[config.mk]
export PLATFORM = asap7
export DESIGN_NAME = mem_wb_stage_reg_p_flat
export DESIGN_NICKNAME = d
export VERILOG_FILES = /design/src/rtl/mem_wb_stage_reg_p_if.sv /design/src/rtl/mem_wb_stage_reg_p.sv /design/src/flat_wrapper.sv
export SDC_FILE = /design/constraint.sdc
export NUM_CORES = 1
export LEC_CHECK = 0
export BUFFER_PORTS_ARGS = -buffer_cell BUFx2_ASAP7_75t_R
export CAP_MARGIN = 20
export CORE_ASPECT_RATIO = 1.4
export CORE_MARGIN = 1
export CORE_UTILIZATION = 29
export CORNER = TC
export CTS_CLUSTER_SIZE = 14
export DETAILED_ROUTE_END_ITERATION = 8
export GPL_ROUTABILITY_DRIVEN = 0
export PLACE_DENSITY = 0.57
export SLEW_MARGIN = 30
export SYNTH_ARGS = -nofsm -noshare
export SYNTH_HDL_FRONTEND = slang
export SYNTH_SLANG_ARGS = --single-unit
[constraint.sdc]
# times in ps, capacitances in fF
create_clock -name clock -period 720 [get_ports clock]
set_clock_uncertainty 20 [all_clocks]
set_input_delay 36 -clock clock [delete_from_list [all_inputs] [get_ports clock]]
set_output_delay 36 -clock clock [all_outputs]
set_load 2 [all_outputs]
[src/rtl/mem_wb_stage_reg_p_if.sv]
// MEM->WB stage bus: upstream payload/exception sources, stall control, and registered WB-side outputs.
interface mem_wb_stage_reg_p_if #(
  parameter int unsigned DATA_W  = 64,
  parameter int unsigned PC_W    = 32,
  parameter int unsigned ADDR_W  = 32,
  parameter int unsigned N_EXC   = 2,
  parameter int unsigned CAUSE_W = 1,
  parameter int unsigned CNT_W   = 16
);
  logic                    in_valid;
  logic [DATA_W-1:0]       in_data;
  logic [PC_W-1:0]         in_pc;
  logic [N_EXC-1:0]        in_exc_vec;
  logic [N_EXC*ADDR_W-1:0] in_exc_addr;
  logic                    stall;
  logic                    flush;
  logic                    exc_ack;

  logic                    out_valid;
  logic [DATA_W-1:0]       out_data;
  logic [PC_W-1:0]         out_pc;
  logic                    out_exception;
  logic [CAUSE_W-1:0]      out_cause;
  logic [ADDR_W-1:0]       out_fault_addr;
  logic                    exc_pending;
  logic [CNT_W-1:0]        stall_count;

  modport master (
    output in_valid, in_data, in_pc, in_exc_vec, in_exc_addr, stall, flush, exc_ack,
    input  out_valid, out_data, out_pc, out_exception, out_cause, out_fault_addr,
           exc_pending, stall_count
  );

  modport slave (
    input  in_valid, in_data, in_pc, in_exc_vec, in_exc_addr, stall, flush, exc_ack,
    output out_valid, out_data, out_pc, out_exception, out_cause, out_fault_addr,
           exc_pending, stall_count
  );
endinterface

[src/rtl/mem_wb_stage_reg_p.sv]
// Parametrised MEM->WB pipeline register with prioritised exception merge and
// squash-until-ack behaviour; stall > flush > capture on every edge.
module mem_wb_stage_reg_p #(
  parameter int unsigned DATA_W  = 64,
  parameter int unsigned PC_W    = 32,
  parameter int unsigned ADDR_W  = 32,
  parameter int unsigned N_EXC   = 2,
  parameter int unsigned CAUSE_W = 1,
  parameter int unsigned CNT_W   = 16
) (
  input logic                clock,
  input logic                reset_n,
  mem_wb_stage_reg_p_if.slave bus
);

  localparam logic [CNT_W-1:0] CNT_MAX = {CNT_W{1'b1}};

  typedef enum logic {
    RUN      = 1'b0,
    HOLD_EXC = 1'b1
  } state_t;

  state_t             state;
  logic               valid_q;
  logic [DATA_W-1:0]  data_q;
  logic [PC_W-1:0]    pc_q;
  logic               exc_q;
  logic [CAUSE_W-1:0] cause_q;
  logic [ADDR_W-1:0]  fault_addr_q;
  logic [CNT_W-1:0]   stall_cnt_q;

  logic               exc_any_c;
  logic [CAUSE_W-1:0] win_cause_c;
  logic [ADDR_W-1:0]  win_addr_c;

  // Priority encoder: walk from highest index down so the lowest set source wins.
  always_comb begin
    exc_any_c   = |bus.in_exc_vec;
    win_cause_c = '0;
    win_addr_c  = '0;
    for (int i = int'(N_EXC) - 1; i >= 0; i--) begin
      if (bus.in_exc_vec[i]) begin
        win_cause_c = CAUSE_W'(i);
        win_addr_c  = bus.in_exc_addr[i*ADDR_W +: ADDR_W];
      end
    end
  end

  always_ff @(posedge clock or negedge reset_n) begin
    if (!reset_n) begin
      state        <= RUN;
      valid_q      <= 1'b0;
      data_q       <= '0;
      pc_q         <= '0;
      exc_q        <= 1'b0;
      cause_q      <= '0;
      fault_addr_q <= '0;
      stall_cnt_q  <= '0;
    end else if (bus.stall) begin
      // Everything holds, including state; only the stall counter moves.
      if (stall_cnt_q != CNT_MAX) begin
        stall_cnt_q <= stall_cnt_q + CNT_W'(1);
      end
    end else if (bus.flush) begin
      valid_q      <= 1'b0;
      data_q       <= '0;
      pc_q         <= '0;
      exc_q        <= 1'b0;
      cause_q      <= '0;
      fault_addr_q <= '0;
    end else begin
      data_q <= bus.in_data;
      pc_q   <= bus.in_pc;
      case (state)
        RUN: begin
          if (bus.in_valid && exc_any_c) begin
            valid_q      <= 1'b1;
            exc_q        <= 1'b1;
            cause_q      <= win_cause_c;
            fault_addr_q <= win_addr_c;
            state        <= HOLD_EXC;
          end else begin
            valid_q      <= bus.in_valid;
            exc_q        <= 1'b0;
            cause_q      <= '0;
            fault_addr_q <= '0;
          end
        end
        HOLD_EXC: begin
          // Younger instructions are squashed, including the one captured on the ack edge.
          valid_q      <= 1'b0;
          exc_q        <= 1'b0;
          cause_q      <= '0;
          fault_addr_q <= '0;
          if (bus.exc_ack) begin
            state <= RUN;
          end
        end
        default: begin
          state <= RUN;
        end
      endcase
    end
  end

  assign bus.out_valid      = valid_q;
  assign bus.out_data       = data_q;
  assign bus.out_pc         = pc_q;
  assign bus.out_exception  = exc_q;
  assign bus.out_cause      = cause_q;
  assign bus.out_fault_addr = fault_addr_q;
  assign bus.exc_pending    = (state == HOLD_EXC);
  assign bus.stall_count    = stall_cnt_q;

endmodule

[src/flat_wrapper.sv]
// flat-port wrapper written by rule: the top's interface ports become plain ports
module mem_wb_stage_reg_p_flat 
#(
  parameter int unsigned DATA_W  = 64,
  parameter int unsigned PC_W    = 32,
  parameter int unsigned ADDR_W  = 32,
  parameter int unsigned N_EXC   = 2,
  parameter int unsigned CAUSE_W = 1,
  parameter int unsigned CNT_W   = 16
)
  (clock, reset_n, bus_in_valid, bus_in_data, bus_in_pc, bus_in_exc_vec, bus_in_exc_addr, bus_stall, bus_flush, bus_exc_ack, bus_out_valid, bus_out_data, bus_out_pc, bus_out_exception, bus_out_cause, bus_out_fault_addr, bus_exc_pending, bus_stall_count);
  mem_wb_stage_reg_p_if #(.DATA_W(DATA_W), .PC_W(PC_W), .ADDR_W(ADDR_W), .N_EXC(N_EXC), .CAUSE_W(CAUSE_W), .CNT_W(CNT_W)) bus_i ();
  input logic clock;
  input logic reset_n;
  input wire logic [$bits(bus_i.in_valid)-1:0] bus_in_valid;
  input wire logic [$bits(bus_i.in_data)-1:0] bus_in_data;
  input wire logic [$bits(bus_i.in_pc)-1:0] bus_in_pc;
  input wire logic [$bits(bus_i.in_exc_vec)-1:0] bus_in_exc_vec;
  input wire logic [$bits(bus_i.in_exc_addr)-1:0] bus_in_exc_addr;
  input wire logic [$bits(bus_i.stall)-1:0] bus_stall;
  input wire logic [$bits(bus_i.flush)-1:0] bus_flush;
  input wire logic [$bits(bus_i.exc_ack)-1:0] bus_exc_ack;
  output wire logic [$bits(bus_i.out_valid)-1:0] bus_out_valid;
  output wire logic [$bits(bus_i.out_data)-1:0] bus_out_data;
  output wire logic [$bits(bus_i.out_pc)-1:0] bus_out_pc;
  output wire logic [$bits(bus_i.out_exception)-1:0] bus_out_exception;
  output wire logic [$bits(bus_i.out_cause)-1:0] bus_out_cause;
  output wire logic [$bits(bus_i.out_fault_addr)-1:0] bus_out_fault_addr;
  output wire logic [$bits(bus_i.exc_pending)-1:0] bus_exc_pending;
  output wire logic [$bits(bus_i.stall_count)-1:0] bus_stall_count;
  assign bus_i.in_valid = bus_in_valid;
  assign bus_i.in_data = bus_in_data;
  assign bus_i.in_pc = bus_in_pc;
  assign bus_i.in_exc_vec = bus_in_exc_vec;
  assign bus_i.in_exc_addr = bus_in_exc_addr;
  assign bus_i.stall = bus_stall;
  assign bus_i.flush = bus_flush;
  assign bus_i.exc_ack = bus_exc_ack;
  assign bus_out_valid = bus_i.out_valid;
  assign bus_out_data = bus_i.out_data;
  assign bus_out_pc = bus_i.out_pc;
  assign bus_out_exception = bus_i.out_exception;
  assign bus_out_cause = bus_i.out_cause;
  assign bus_out_fault_addr = bus_i.out_fault_addr;
  assign bus_exc_pending = bus_i.exc_pending;
  assign bus_stall_count = bus_i.stall_count;
  mem_wb_stage_reg_p #(.DATA_W(DATA_W), .PC_W(PC_W), .ADDR_W(ADDR_W), .N_EXC(N_EXC), .CAUSE_W(CAUSE_W), .CNT_W(CNT_W)) u_core (.clock(clock), .reset_n(reset_n), .bus(bus_i));
endmodule
[asap7_excerpts/config.mk]
# Excerpt of asap7/config.mk
# The design's config.mk overrides what is set with ?=.
export DONT_USE_CELLS          = *x1p*_ASAP7* *xp*_ASAP7*
export DONT_USE_CELLS          += SDF* ICG*
export IO_PLACER_H             ?= M4
export IO_PLACER_V             ?= M5
export PLACE_DENSITY ?= 0.60
export MIN_ROUTING_LAYER       ?= M2
export MIN_CLK_ROUTING_LAYER   ?= M4
export MAX_ROUTING_LAYER       ?= M7
[asap7_excerpts/tech.lef]
# Excerpt of asap7/lef/asap7_tech_1x_201209.lef
LAYER M2
  TYPE ROUTING ;
  DIRECTION HORIZONTAL ;
  WIDTH 0.018 ;
  PITCH 0.045 0.036 ;
END M2
LAYER M3
  TYPE ROUTING ;
  DIRECTION VERTICAL ;
  PITCH 0.036 ;
  WIDTH 0.018 ;
END M3
LAYER M4
  TYPE ROUTING ;
  DIRECTION HORIZONTAL ;
  PITCH 0.048 ;
  WIDTH 0.024 ;
END M4
LAYER M5
  TYPE ROUTING ;
  DIRECTION VERTICAL ;
  PITCH 0.048 ;
  WIDTH 0.024 ;
END M5
LAYER M6
  TYPE ROUTING ;
  DIRECTION HORIZONTAL ;
  PITCH 0.064 ;
  WIDTH 0.032 ;
END M6
LAYER M7
  TYPE ROUTING ;
  DIRECTION VERTICAL ;
  PITCH 0.064 ;
  WIDTH 0.032 ;
  TYPE ROUTING ;
  DIRECTION VERTICAL ;
END M7
# Excerpt of asap7/lef/asap7sc7p5t_28_R_1x_220121a.lef
SITE asap7sc7p5t
  CLASS CORE ;
  SIZE 0.054 BY 0.270 ;
END asap7sc7p5t
[asap7_excerpts/setRC.tcl]
# Excerpt of asap7/setRC.tcl
# Resistance in kohm and capacitance in fF, per um of wire. Final timing uses extracted values instead.
set_layer_rc -layer M2 -resistance 4.62311E-02 -capacitance 1.84542E-01
set_layer_rc -layer M3 -resistance 3.63251E-02 -capacitance 1.53955E-01
set_layer_rc -layer M4 -resistance 2.03083E-02 -capacitance 1.89434E-01
set_layer_rc -layer M5 -resistance 1.93005E-02 -capacitance 1.71593E-01
set_layer_rc -layer M6 -resistance 1.18619E-02 -capacitance 1.76146E-01
set_layer_rc -layer M7 -resistance 1.25311E-02 -capacitance 1.47030E-01
set_wire_rc -signal -resistance 3.23151E-02 -capacitance 1.73323E-01
set_wire_rc -clock -resistance 5.13971E-02 -capacitance 1.44549E-01
[asap7_excerpts/cells.lib]
/* Excerpt of the cell library that the flow read, with its values unchanged. It holds, for a
   selection of cell families, the type with the most instances after synthesis of run 1. It also
   covers part of the worst setup path after layout of run 1. Some of that path's arcs have their
   delay table, with only the index points near the path's slews and loads. Where several tables fit
   an arc's edges, the slowest sets its delay; tables that set no delay on this path are left out.
   Units and nominal conditions, the same in each file, are given once. Everything else is left out.
   */
/* asap7/lib/NLDM/asap7sc7p5t_AO_RVT_TT_nldm_211120.lib.gz */
library (asap7sc7p5t_AO_RVT_TT_nldm_211120) {
  delay_model : table_lookup;
  capacitive_load_unit (1,ff);
  leakage_power_unit : "1pW";
  time_unit : "1ps";
  voltage_unit : "1V";
  input_threshold_pct_fall : 50;
  input_threshold_pct_rise : 50;
  nom_temperature : 25;
  nom_voltage : 0.7;
  output_threshold_pct_fall : 50;
  output_threshold_pct_rise : 50;
  slew_lower_threshold_pct_fall : 10;
  slew_lower_threshold_pct_rise : 10;
  slew_upper_threshold_pct_fall : 90;
  slew_upper_threshold_pct_rise : 90;
  operating_conditions (PVT_0P7V_25C) {
    process : 1;
    temperature : 25;
    voltage : 0.7;
  }
  lu_table_template (delay_template_7x7_x1) {
    variable_1 : input_net_transition;
    variable_2 : total_output_net_capacitance;
  }
  cell (AO21x1_ASAP7_75t_R) {
    area : 0.08748;
    pin (Y) {
      direction : output;
      function : "(A1 * A2) + (B)";
      timing () {
        related_pin : "B";
        timing_sense : positive_unate;
        timing_type : combinational;
        when : "(!A1 * A2)";
        cell_rise (delay_template_7x7_x1) {
          index_1 ("5, 10");
          index_2 ("0.72, 1.44");
          values ( \
            "13.7514, 16.8361", \
            "15.5146, 18.6053" \
          );
        }
      }
    }
    pin (A1) {
      direction : input;
      capacitance : 0.556025;
    }
    pin (A2) {
      direction : input;
      capacitance : 0.57002;
    }
    pin (B) {
      direction : input;
      capacitance : 0.570737;
    }
  }
}
/* asap7/lib/NLDM/asap7sc7p5t_INVBUF_RVT_TT_nldm_220122.lib.gz */
library (asap7sc7p5t_INVBUF_RVT_TT_nldm_211120) {
  lu_table_template (delay_template_7x7_x1) {
    variable_1 : input_net_transition;
    variable_2 : total_output_net_capacitance;
  }
  cell (BUFx2_ASAP7_75t_R) {
    area : 0.0729;
    pin (Y) {
      direction : output;
      function : "A";
      timing () {
        related_pin : "A";
        timing_sense : positive_unate;
        timing_type : combinational;
        cell_rise (delay_template_7x7_x1) {
          index_1 ("10, 20");
          index_2 ("1.44, 2.88");
          values ( \
            "18.9382, 22.2233", \
            "22.2077, 25.515" \
          );
        }
        cell_fall (delay_template_7x7_x1) {
          index_1 ("5, 10");
          index_2 ("1.44, 2.88, 5.76");
          values ( \
            "18.469, 21.5177, 26.7805", \
            "20.1543, 23.2247, 28.4881" \
          );
        }
      }
    }
    pin (A) {
      direction : input;
      capacitance : 0.534279;
    }
  }
  cell (BUFx3_ASAP7_75t_R) {
    area : 0.08748;
    pin (Y) {
      direction : output;
      function : "A";
      timing () {
        related_pin : "A";
        timing_sense : positive_unate;
        timing_type : combinational;
        cell_rise (delay_template_7x7_x1) {
          index_1 ("160, 320");
          index_2 ("11.52, 23.04, 46.08");
          values ( \
            "57.2867, 72.6131, 103.187", \
            "70.2437, 85.4655, 115.86" \
          );
        }
        cell_fall (delay_template_7x7_x1) {
          index_1 ("5, 10");
          index_2 ("46.08, 92.16");
          values ( \
            "67.0208, 116.975", \
            "68.7655, 118.733" \
          );
        }
      }
    }
    pin (A) {
      direction : input;
      capacitance : 0.62959;
    }
  }
  cell (INVx1_ASAP7_75t_R) {
    area : 0.04374;
    leakage_power () {
      value : 51.1588;
    }
    pin (Y) {
      direction : output;
      function : "!A";
    }
    pin (A) {
      direction : input;
      capacitance : 0.619928;
    }
  }
  cell (INVx3_ASAP7_75t_R) {
    area : 0.0729;
    pin (Y) {
      direction : output;
      function : "!A";
      timing () {
        related_pin : "A";
        timing_sense : negative_unate;
        timing_type : combinational;
        cell_rise (delay_template_7x7_x1) {
          index_1 ("80, 160");
          index_2 ("46.08, 92.16");
          values ( \
            "93.1157, 153.597", \
            "123.729, 184.515" \
          );
        }
      }
    }
    pin (A) {
      direction : input;
      capacitance : 1.76686;
    }
  }
}
/* asap7/lib/NLDM/asap7sc7p5t_SEQ_RVT_TT_nldm_220123.lib */
library (asap7sc7p5t_SEQ_RVT_TT_nldm_220123) {
  cell (DFFASRHQNx1_ASAP7_75t_R) {
    area : 0.37908;
    leakage_power () {
      value : 288.555;
    }
    pin (QN) {
      direction : output;
      function : "IQN";
    }
    pin (CLK) {
      direction : input;
      capacitance : 0.462899;
    }
    pin (D) {
      direction : input;
      capacitance : 0.561679;
    }
    pin (RESETN) {
      direction : input;
      capacitance : 0.73979;
    }
    pin (SETN) {
      direction : input;
      capacitance : 1.07945;
    }
    ff (IQN,IQNN) {
      clear : "!SETN";
      clocked_on : "CLK";
      next_state : "!D";
      preset : "!RESETN";
    }
  }
}
/* asap7/lib/NLDM/asap7sc7p5t_SIMPLE_RVT_TT_nldm_211120.lib.gz */
library (asap7sc7p5t_SIMPLE_RVT_TT_nldm_211120) {
  lu_table_template (delay_template_7x7_x1) {
    variable_1 : input_net_transition;
    variable_2 : total_output_net_capacitance;
  }
  cell (AND3x1_ASAP7_75t_R) {
    area : 0.08748;
    leakage_power () {
      value : 100.76;
    }
    pin (Y) {
      direction : output;
      function : "(A * B * C)";
      timing () {
        related_pin : "C";
        timing_sense : positive_unate;
        timing_type : combinational;
        cell_rise (delay_template_7x7_x1) {
          index_1 ("40, 80, 160");
          index_2 ("0.72, 1.44");
          values ( \
            "28.9377, 32.7618", \
            "33.3822, 37.2865", \
            "39.6781, 43.7865" \
          );
        }
      }
    }
    pin (A) {
      direction : input;
      capacitance : 0.589755;
    }
    pin (B) {
      direction : input;
      capacitance : 0.553015;
    }
    pin (C) {
      direction : input;
      capacitance : 0.55229;
    }
  }
}
Yosys cells after proc, flatten, opt, wreduce, memory -nomap -nowiden
Cells that the tools add are included.
{ "totals": {"reg_bits": 148, "inputBits": 168, "out_inout_bits": 148, "word_cells": 37} }
{ "classes": {"add_sub_neg": 1, "n_eq_ne": 1, "muxes": 20, "bitwise_logic": 3, "n_reduce_logical": 4} }
{ "ops": {"columns": ["op", "n"], "rows": [
  ["2-to-1 mux 32 bit", 5],
  ["2-to-1 mux 64 bit", 1],
  ["one-hot mux 32 bit (2 select lines)", 1],
  ["adder 16 x 1 -> 16 bit (second input constant)", 1],
  ["!= test 16 bit (second input constant)", 1],
  ["2-to-1 mux 1 bit", 9],
  ["one-hot mux 1 bit (2 select lines)", 4],
  ["AND reduction 2 bit", 2],
  ["NOT 1 bit", 3],
  ["OR reduction 2 bit", 1],
  ["logical AND 1 bit", 1]
]} }

Logic depth before layout (Yosys ltp)
Gate-level depths: netlist of run 1.
{ "logic_depth": {"ltp_word": 5, "ltp_mapped": 6, "ltp_nobuf": 4} }

Worst setup path after synthesis of run 1
No wires, ideal clock.
{ "synth_timing": {"path_kind": "reg2reg", "from": "register u_core.stall_cnt_q[1] (netlist: u_core.bus.stall_count[1])", "to": "register u_core.stall_cnt_q[13] (netlist: u_core.bus.stall_count[13])", "setup_time_ps": 27.4, "arrival_time_ps": 228.4, "t_required_ps": 672.6, "path_slack_ps": 444.2, "path_stages_with_launch": 5, "path_buffers": 0, "period_less_slack_ps": 275.8, "path_cell_list": "DFFASRHQNx1 > OR4x2 > OR2x6 > OR5x1 > XNOR2x1"} }
{ "synth_between": {"elab_chain_len": 2, "elab_cells_between_ends": 3, "cone_classes": "1 x add/sub; 1 x eq/ne; 1 x reduce/logical"} }
{ "synth_lines": {"columns": ["item", "line", "text"], "rows": [
  ["from (decl)", "mem_wb_stage_reg_p.sv:30", "logic [CNT_W-1:0] stall_cnt_q;"],
  ["from (signal assigned)", "mem_wb_stage_reg_p.sv:62", "stall_cnt_q <= stall_cnt_q + CNT_W'(1);"],
  ["parallel branches: the longest is 2 deep, another holds adder 16 x 1 -> 16 bit", null, null]
]} }
Several ways; the timed one is not identified.
A chain may end at the register's enable or synchronous reset.

Use of the excerpt's cells after synthesis of run 1
{ "synth_cells_by_type": {"columns": ["cell", "n", "total_area_um2"], "rows": [
  ["INVx1", 154, 6.736],
  ["DFFASRHQNx1", 148, 56.104],
  ["AND3x1", 99, 8.661],
  ["AO21x1", 99, 8.661],
  ["BUFx2", 41, 2.989],
  ["INVx3", 1, 0.073],
  ["types not in the excerpt (23)", 82, 11.358],
  ["all cells", 624, 94.580]
]} }

Worst setup path after layout of run 1, arc by arc
Extracted parasitics: loads include the wires, and delays are computed at the effective capacitance, not at the whole load.
{ "layout_launch": {"path_kind": "in2reg", "input_arrival_ps": 36.0} }
{ "layout_arcs": {"columns": ["cell", "pins", "edge_in_out", "wire_delay_in_ps", "in_slew_ps", "output_load_fF", "arc_delay_ps"], "rows": [
  ["BUFx2", "A->Y", "fall->fall", 0.0, 0.1, 0.68, 15.2],
  ["BUFx3", "A->Y", "fall->fall", 0.0, 7.1, 47.29, 41.4],
  ["INVx3", "A->Y", "fall->rise", 15.9, 139.5, 55.13, 96.5],
  ["BUFx3", "A->Y", "rise->rise", 61.6, 275.9, 21.79, 76.4],
  ["AND3x1", "C->Y", "rise->rise", 9.0, 80.8, 0.69, 33.3],
  ["BUFx2", "A->Y", "rise->rise", 0.1, 14.4, 0.76, 18.8],
  ["AO21x1", "B->Y", "rise->rise", 0.1, 7.8, 1.08, 16.3]
]} }
{ "layout_path_end": {"arrival_time_ps": 420.7, "t_required_ps": 760.8, "path_slack_ps": 340.1} }

==> results.toml, run 1 <==
[clocking]
clkSinkCount = 148
cts_tree = "built"
path_clk_slew_ps = 17
cts_hold_buffers = 250
cts_buffers = 17
cts_root_buf = "BUFx4"
clock_path_buffers = 2
htreeDepth = 4
cts_setup_buffers = 0
clk_latency_ps = 86

[drt]
drt_wl_total_mm = 3.14
wl_m2_um = 978
wl_m4_um = 329
drtPass1Iterations = 4
drt_iter0_drc = 188
viasPerCell = 5.77
drc = 0
route.m3.wl_mm = 1.62
vias = 9985
postRouteAntennaNets = 0
routedWlPerCell_um = 1.82

[critical_path]
crit_slowest_cell = "INVx3"
worstPathRequired_ps = 761
path_class = "in2reg"
path_buf_inv = 5
rrSetupSlack_ps = 393
end_kind = "register"
worst_ep_arrival_time_ps = 421
path_delay_family = "buffers and inverters"
endpoint = "u_core.bus.out_data[60]"
crit_fanout = 71
reg2reg_to = "u_core.bus.out_fault_addr[12]"
crit_start = "bus_stall"
rr_worst_depth = 8
cp_cell_sequence = "BUFx2 -> BUFx3 -> INVx3 -> BUFx3 -> AND3x1 -> BUFx2 -> AO21x1"
worstSetupPathDepth = 7
slowest_delay_ps = 97
crit-reg2reg-launch = "u_core.bus.exc_pending"
critPathLaunchType = "primary input"

[global_route]
grt_start_max_net_pins = 89
grt_pass1_wl_mm = 4.38
grt_pass1_vias = 8488
grt_use_total_pct = 8.63
globalRouteOverflowTotal = 0

[floorplan]
dieArea_um2 = 403
die_h_um = 23.4
io_pins = 316
die_w_um = 17.3
start_util_pct = 29.5
row_count = 78
core_area_um2 = 321

[yosys]
ys_seq_area_share_pct = 59.3
async_reset_ff_share_pct = 100
ys_top_cells_by_count = "154 x INVx1, 148 x DFFASRHQNx1, 99 x AND3x1, 99 x AO21x1, 41 x BUFx2"
synth.area.top_cells = "DFFASRHQNx1 59%, AND3x1 9.2%, AO21x1 9.2%"
synthDistinctLibCells = 29
synth.most_common_cell = "INVx1"
avgSynthCellArea_um2 = 0.152
synth_top_cell_by_area = "DFFASRHQNx1"
yosys_warnings = 1
netlist_area_um2 = 94.6
synth_top_area_share_pct = 59.3
synth_ff_type = "DFFASRHQNx1"
ys_ff_latch = 148
synthCells = 624

[power_and_ir_drop]
ir_drop_v = 0.00144
total_power_mw = 0.637
power_density_nw_per_um2 = 3790
p_leak_nw = 131

[layout]
area_growth_pct = 77.8
final_net_count = 1730
drive_gt1_share_pct = 56.5
finalNonFillerCells = 1731
antenna_cells = 0

[timing]
setup_tns_ps = 0
slew_headroom_pct = 13.3
period_needed_ps = 380
worstMarginPinSlew_ps = 277
fmaxAchievable_mhz = 2630
fin_crit_sh_pct = 52.8
finalSetupViolCount = 0
hold_ws_ps = 0.274
maxSlewViolCount = 0
hold_viol = 0
rsz0062_at_grt = "false"

[place]
io_buffers = 315
place_hpwl_mm = 1.98
place_inst = 1208

[flow_run]
drv_cap = 0

[hold_path]
holdCritPathClass = "in2async"

[outcome]
status = "completed"
==> how the worst min path moves through the flow <==
stage                                   from                            end  slack, ps  cells past startpoint
floorplan                            reset_n         u_core.bus.exc_pending         -5                      0
global route             bus_in_exc_addr[17]  u_core.bus.out_fault_addr[17]       -0.2                      5
finish                               reset_n  u_core.bus.out_fault_addr[11]        0.3                      5
global placement    u_core.bus.out_exception       u_core.bus.out_exception         37                      1
CTS                            bus_in_pc[20]          u_core.bus.out_pc[20]        -43                      3
detailed placement  u_core.bus.out_exception       u_core.bus.out_exception         37                      1
==> per-stage QoR <==
step                setup WS (ps)  instance area [um^2]  utilization, %
finish                        340                   168            52.5
floorplan                     444                   101               -
CTS                           394                   150            46.8
global placement              306                   126            39.3
global route                  344                   168            52.5
detailed placement            317                   126            39.4
==> cell type report <==
type / instances / area (um^2)
Fill cell: 1543 / 152
Timing Repair Buffer: 813 / 60.3
Sequential cell: 148 / 56.1
Multi-Input combinational cell: 279 / 28.6
Inverter: 155 / 6.82
Tie cell: 148 / 6.47
Tap cell: 156 / 4.55
Clock buffer: 17 / 3.37
Clock inverter: 15 / 1.95
==> power breakdown <==
group	internal, mW	switching (mW)	total, mW
combinational	0.101	0.0927	0.194
clock	0.110	0.112	0.222
sequential	0.204	0.0175	0.222
total	0.415	0.222	0.637
==> routing by layer <==
layer	GRT usage, %	share of wire [%]	vias to the layer above
M5	4.90	6.8	0
M4	3.17	10	214
M2	16.8	31	5202
M6	0	0	0
M1	-	-	3790
M7	0	0	-
M3	17.7	52	779
==> worst reg2reg max path, delay by kind of cell, from the launching register on <==
kind	cells	stage delay (ps)
AOI/OAI and AO/OA	1	26
buffers and inverters	5	114
and+or+nand+nor	2	83
DFF	1	65
==> flip-flops by register name, summed over array words and instances (netlist names) <==
signal                     flops
u_core.bus.out_fault_addr     32
u_core.bus.exc_pending         1
u_core.bus.stall_count        16
u_core.bus.out_cause           1
u_core.bus.out_data           64
u_core.bus.out_valid           1
u_core.bus.out_pc             32
u_core.bus.out_exception       1
==> cells in the final DEF (no fill, tap or decap), types with 4 or more instances in the layout <==
cell           n
AO21x1        99
INVx4          4
XNOR2x1        5
INVx1        153
TIEHIx1      148
INVx6          5
OR3x1          4
BUFx10        16
BUFx2        801
AND3x1        99
NOR2x1         5
BUFx6f         5
DFFASRHQNx1  148
AO222x2       32
AOI21x1        4
OR4x1          8
==> cell families (layout without fill, tap and decap cells) <==
kind of cell | Yosys count | after routing | share of synthesized area [%]
other | 1 | 148 | 0.0462
AND/OR/NAND/NOR | 129 | 129 | 12.5
flip-flops | 148 | 148 | 59.3
AO/OA/AOI/OAI | 143 | 143 | 16.5
buffers and inverters | 196 | 1000 | 10.4
XOR/XNOR | 7 | 7 | 1.26
(Power assumes the default switching activity.)
==> inputs of run 2 (changes only) <==
==> constraint.sdc (replaced) <==
# times in ps, capacitances in fF
create_clock -name clock -period 395 [get_ports clock]
set_clock_uncertainty 20 [all_clocks]
set_input_delay 19.75 -clock clock [delete_from_list [all_inputs] [get_ports clock]]
set_output_delay 19.75 -clock clock [all_outputs]
set_load 2 [all_outputs]
==> run 2 against run 1 <==
- sequential power is 82% higher
- worst hold slack got worse by 41 ps
- clock power increased by 86%
- the flow now finishes with violations (hold timing)
- largest cell class unchanged
- count of clock-buffer cells in the layout up 5
- die area unchanged
- global-route usage rose by 0.081 points
- sequential cell count unchanged
- design area grew 3.1%
- combinational power up 93%
- sequential share of layout area shrank 1.0 points
==> results.toml, run 2 (synthesis gave the netlist of run 1 again) <==
[layout]
seqCellArea_um2 = 56.1
largest_register_ffs = 64
drive_gt1_share_pct = 58.4
multiInputGateArea_um2 = 28.6
final_cell_mix = "868 x BUFx2, 153 x INVx1, 148 x DFFASRHQNx1, 148 x TIEHIx1"
antenna_cells = 0
nFillCells = 1563
final_common_cell = "BUFx2"
final_net_count = 1801
finalNonFillerCells = 1802
area_growth_pct = 83.3

[clocking]
clkSinkCount = 148
cts_buffers = 17
clock_path_buffers = 2
cts_tree = "built"
cts_hold_buffers = 251
cts_resized = 0
clk_latency_ps = 86
cts_setup_buffers = 0
path_clk_slew_ps = 16
htreeDepth = 4
cts_root_buf = "BUFx4"

[timing]
worstMarginPinSlew_ps = 193
fin_crit_sh_pct = 80.2
period_needed_ps = 317
finalSetupViolCount = 0
slew_headroom_pct = 39.7
fmaxAchievable_mhz = 3150
rsz0062_at_grt = "false"
maxSlewViolCount = 0
hold_viol = 34
setup_ws_ps = 78.0
setup_tns_ps = 0
hold_ws_ps = -40.7

[drt]
wl_m2_mm = 1.02
wl_m4_um = 318
viasPerCell = 5.65
drt_wl_total_mm = 3.23
drc = 0
drtPass1Iterations = 4
drt_iter0_drc = 240
vias = 10180
route.m3.wl_mm = 1.67
routedWlPerCell_um = 1.79
postRouteAntennaNets = 0

[floorplan]
die_w_um = 17.3
row_count = 78
io_pins = 316
die_h_um = 23.4
start_util_pct = 29.5
core_area_um2 = 321
dieArea_um2 = 403

[critical_path]
worstPathRequired_ps = 441
path_buf_inv = 2
path_delay_family = "simple AND/OR/NAND/NOR gates"
slowest_delay_ps = 73
cp_common_cell = "BUFx2"
crit_fanout = 32
cp_cell_sequence = "AND3x1 -> AND2x2 -> AO222x2 -> BUFx2 -> BUFx2"
crit_slowest_cell = "AND2x2"
critPathLaunchType = "register"
path_class = "reg2reg"
end_kind = "register"
worst_ep_arrival_time_ps = 363

[outcome]
status = "finished, violations left"
failed_checks = "hold timing"

[global_route]
grt_start_max_net_pins = 79
grt_use_total_pct = 8.71
globalRouteOverflowTotal = 0
grt_pass1_vias = 8476
grt_pass1_wl_mm = 4.42

[power_and_ir_drop]
p_leak_nw = 138
ir_drop_v = 0.00297
power_density_nw_per_um2 = 6870

[hold_path]
holdCritPathClass = "in2reg"

[place]
place_hpwl_mm = 2.01
post-place-ws_ps = 107
place_inst = 1212
io_buffers = 315

[flow_run]
drv_cap = 0
==> run 2: report_power, final <==
group | switching, mW | leakage (nW) | total [mW] | internal [mW]
Clock | 0.183 | 7.19 | 0.412 | 0.229
Sequential | 0.0316 | 23.5 | 0.404 | 0.373
Combinational | 0.175 | 108 | 0.375 | 0.199
Total | 0.390 | 138 | 1.19 | 0.801
==> run 2: area by class of cell <==
class                      instances  area share, %
clock buffer                      22           2.42
clock inverter                    10          0.496
inverter                         155           3.94
multi-input combinational        279           16.5
sequential                       148           32.4
tap                              156           2.62
tie                              148           3.73
timing repair buffer             884           37.9
==> run 2: path summary, 6_finish.rpt <==
| path | start | endpoint | slack [ps] | cells after the start |
|---|---|---|---|---|
| max | u_core.bus.exc_pending | u_core.bus.out_fault_addr[4] | 78 | 5 |
| min | bus_in_valid | u_core.bus.out_valid | -41 | 3 |
| max reg2reg | u_core.bus.exc_pending | u_core.bus.out_fault_addr[4] | 78 | 5 |
| min reg2reg | u_core.bus.stall_count[0] | u_core.bus.stall_count[0] | 47 | 1 |
| max in group asynchronous | reset_n | u_core.bus.out_data[19] | 276 | 7 |
| min in group asynchronous | reset_n | u_core.bus.out_fault_addr[13] | -18 | 5 |
==> run 2: tightest hold or removal path, cell delays in order <==
cell and delay (ps):
BUFx2 15, AND3x1 22, AO21x1 21
==> run 2: through the flow <==
stage	util [%]	total power, mW	cell area, um^2
after global placement	39.5	0.682	127
after floorplan	-	0.570	101
after detailed placement	39.5	0.683	127
after global routing	54.1	1.23	173
final	54.1	1.19	173
after CTS	46.8	1.14	150
==> run 2: per-layer routing <==
metal  vias to the layer above  track usage [%]  part of all wire, %
M1                        3933                -                    -
M2                        5339             17.3                   31
M3                         704             17.7                   52
M4                         204             2.98                  9.8
M5                           0             4.91                  7.1
M6                           0                0                    0
M7                           -                0                    0
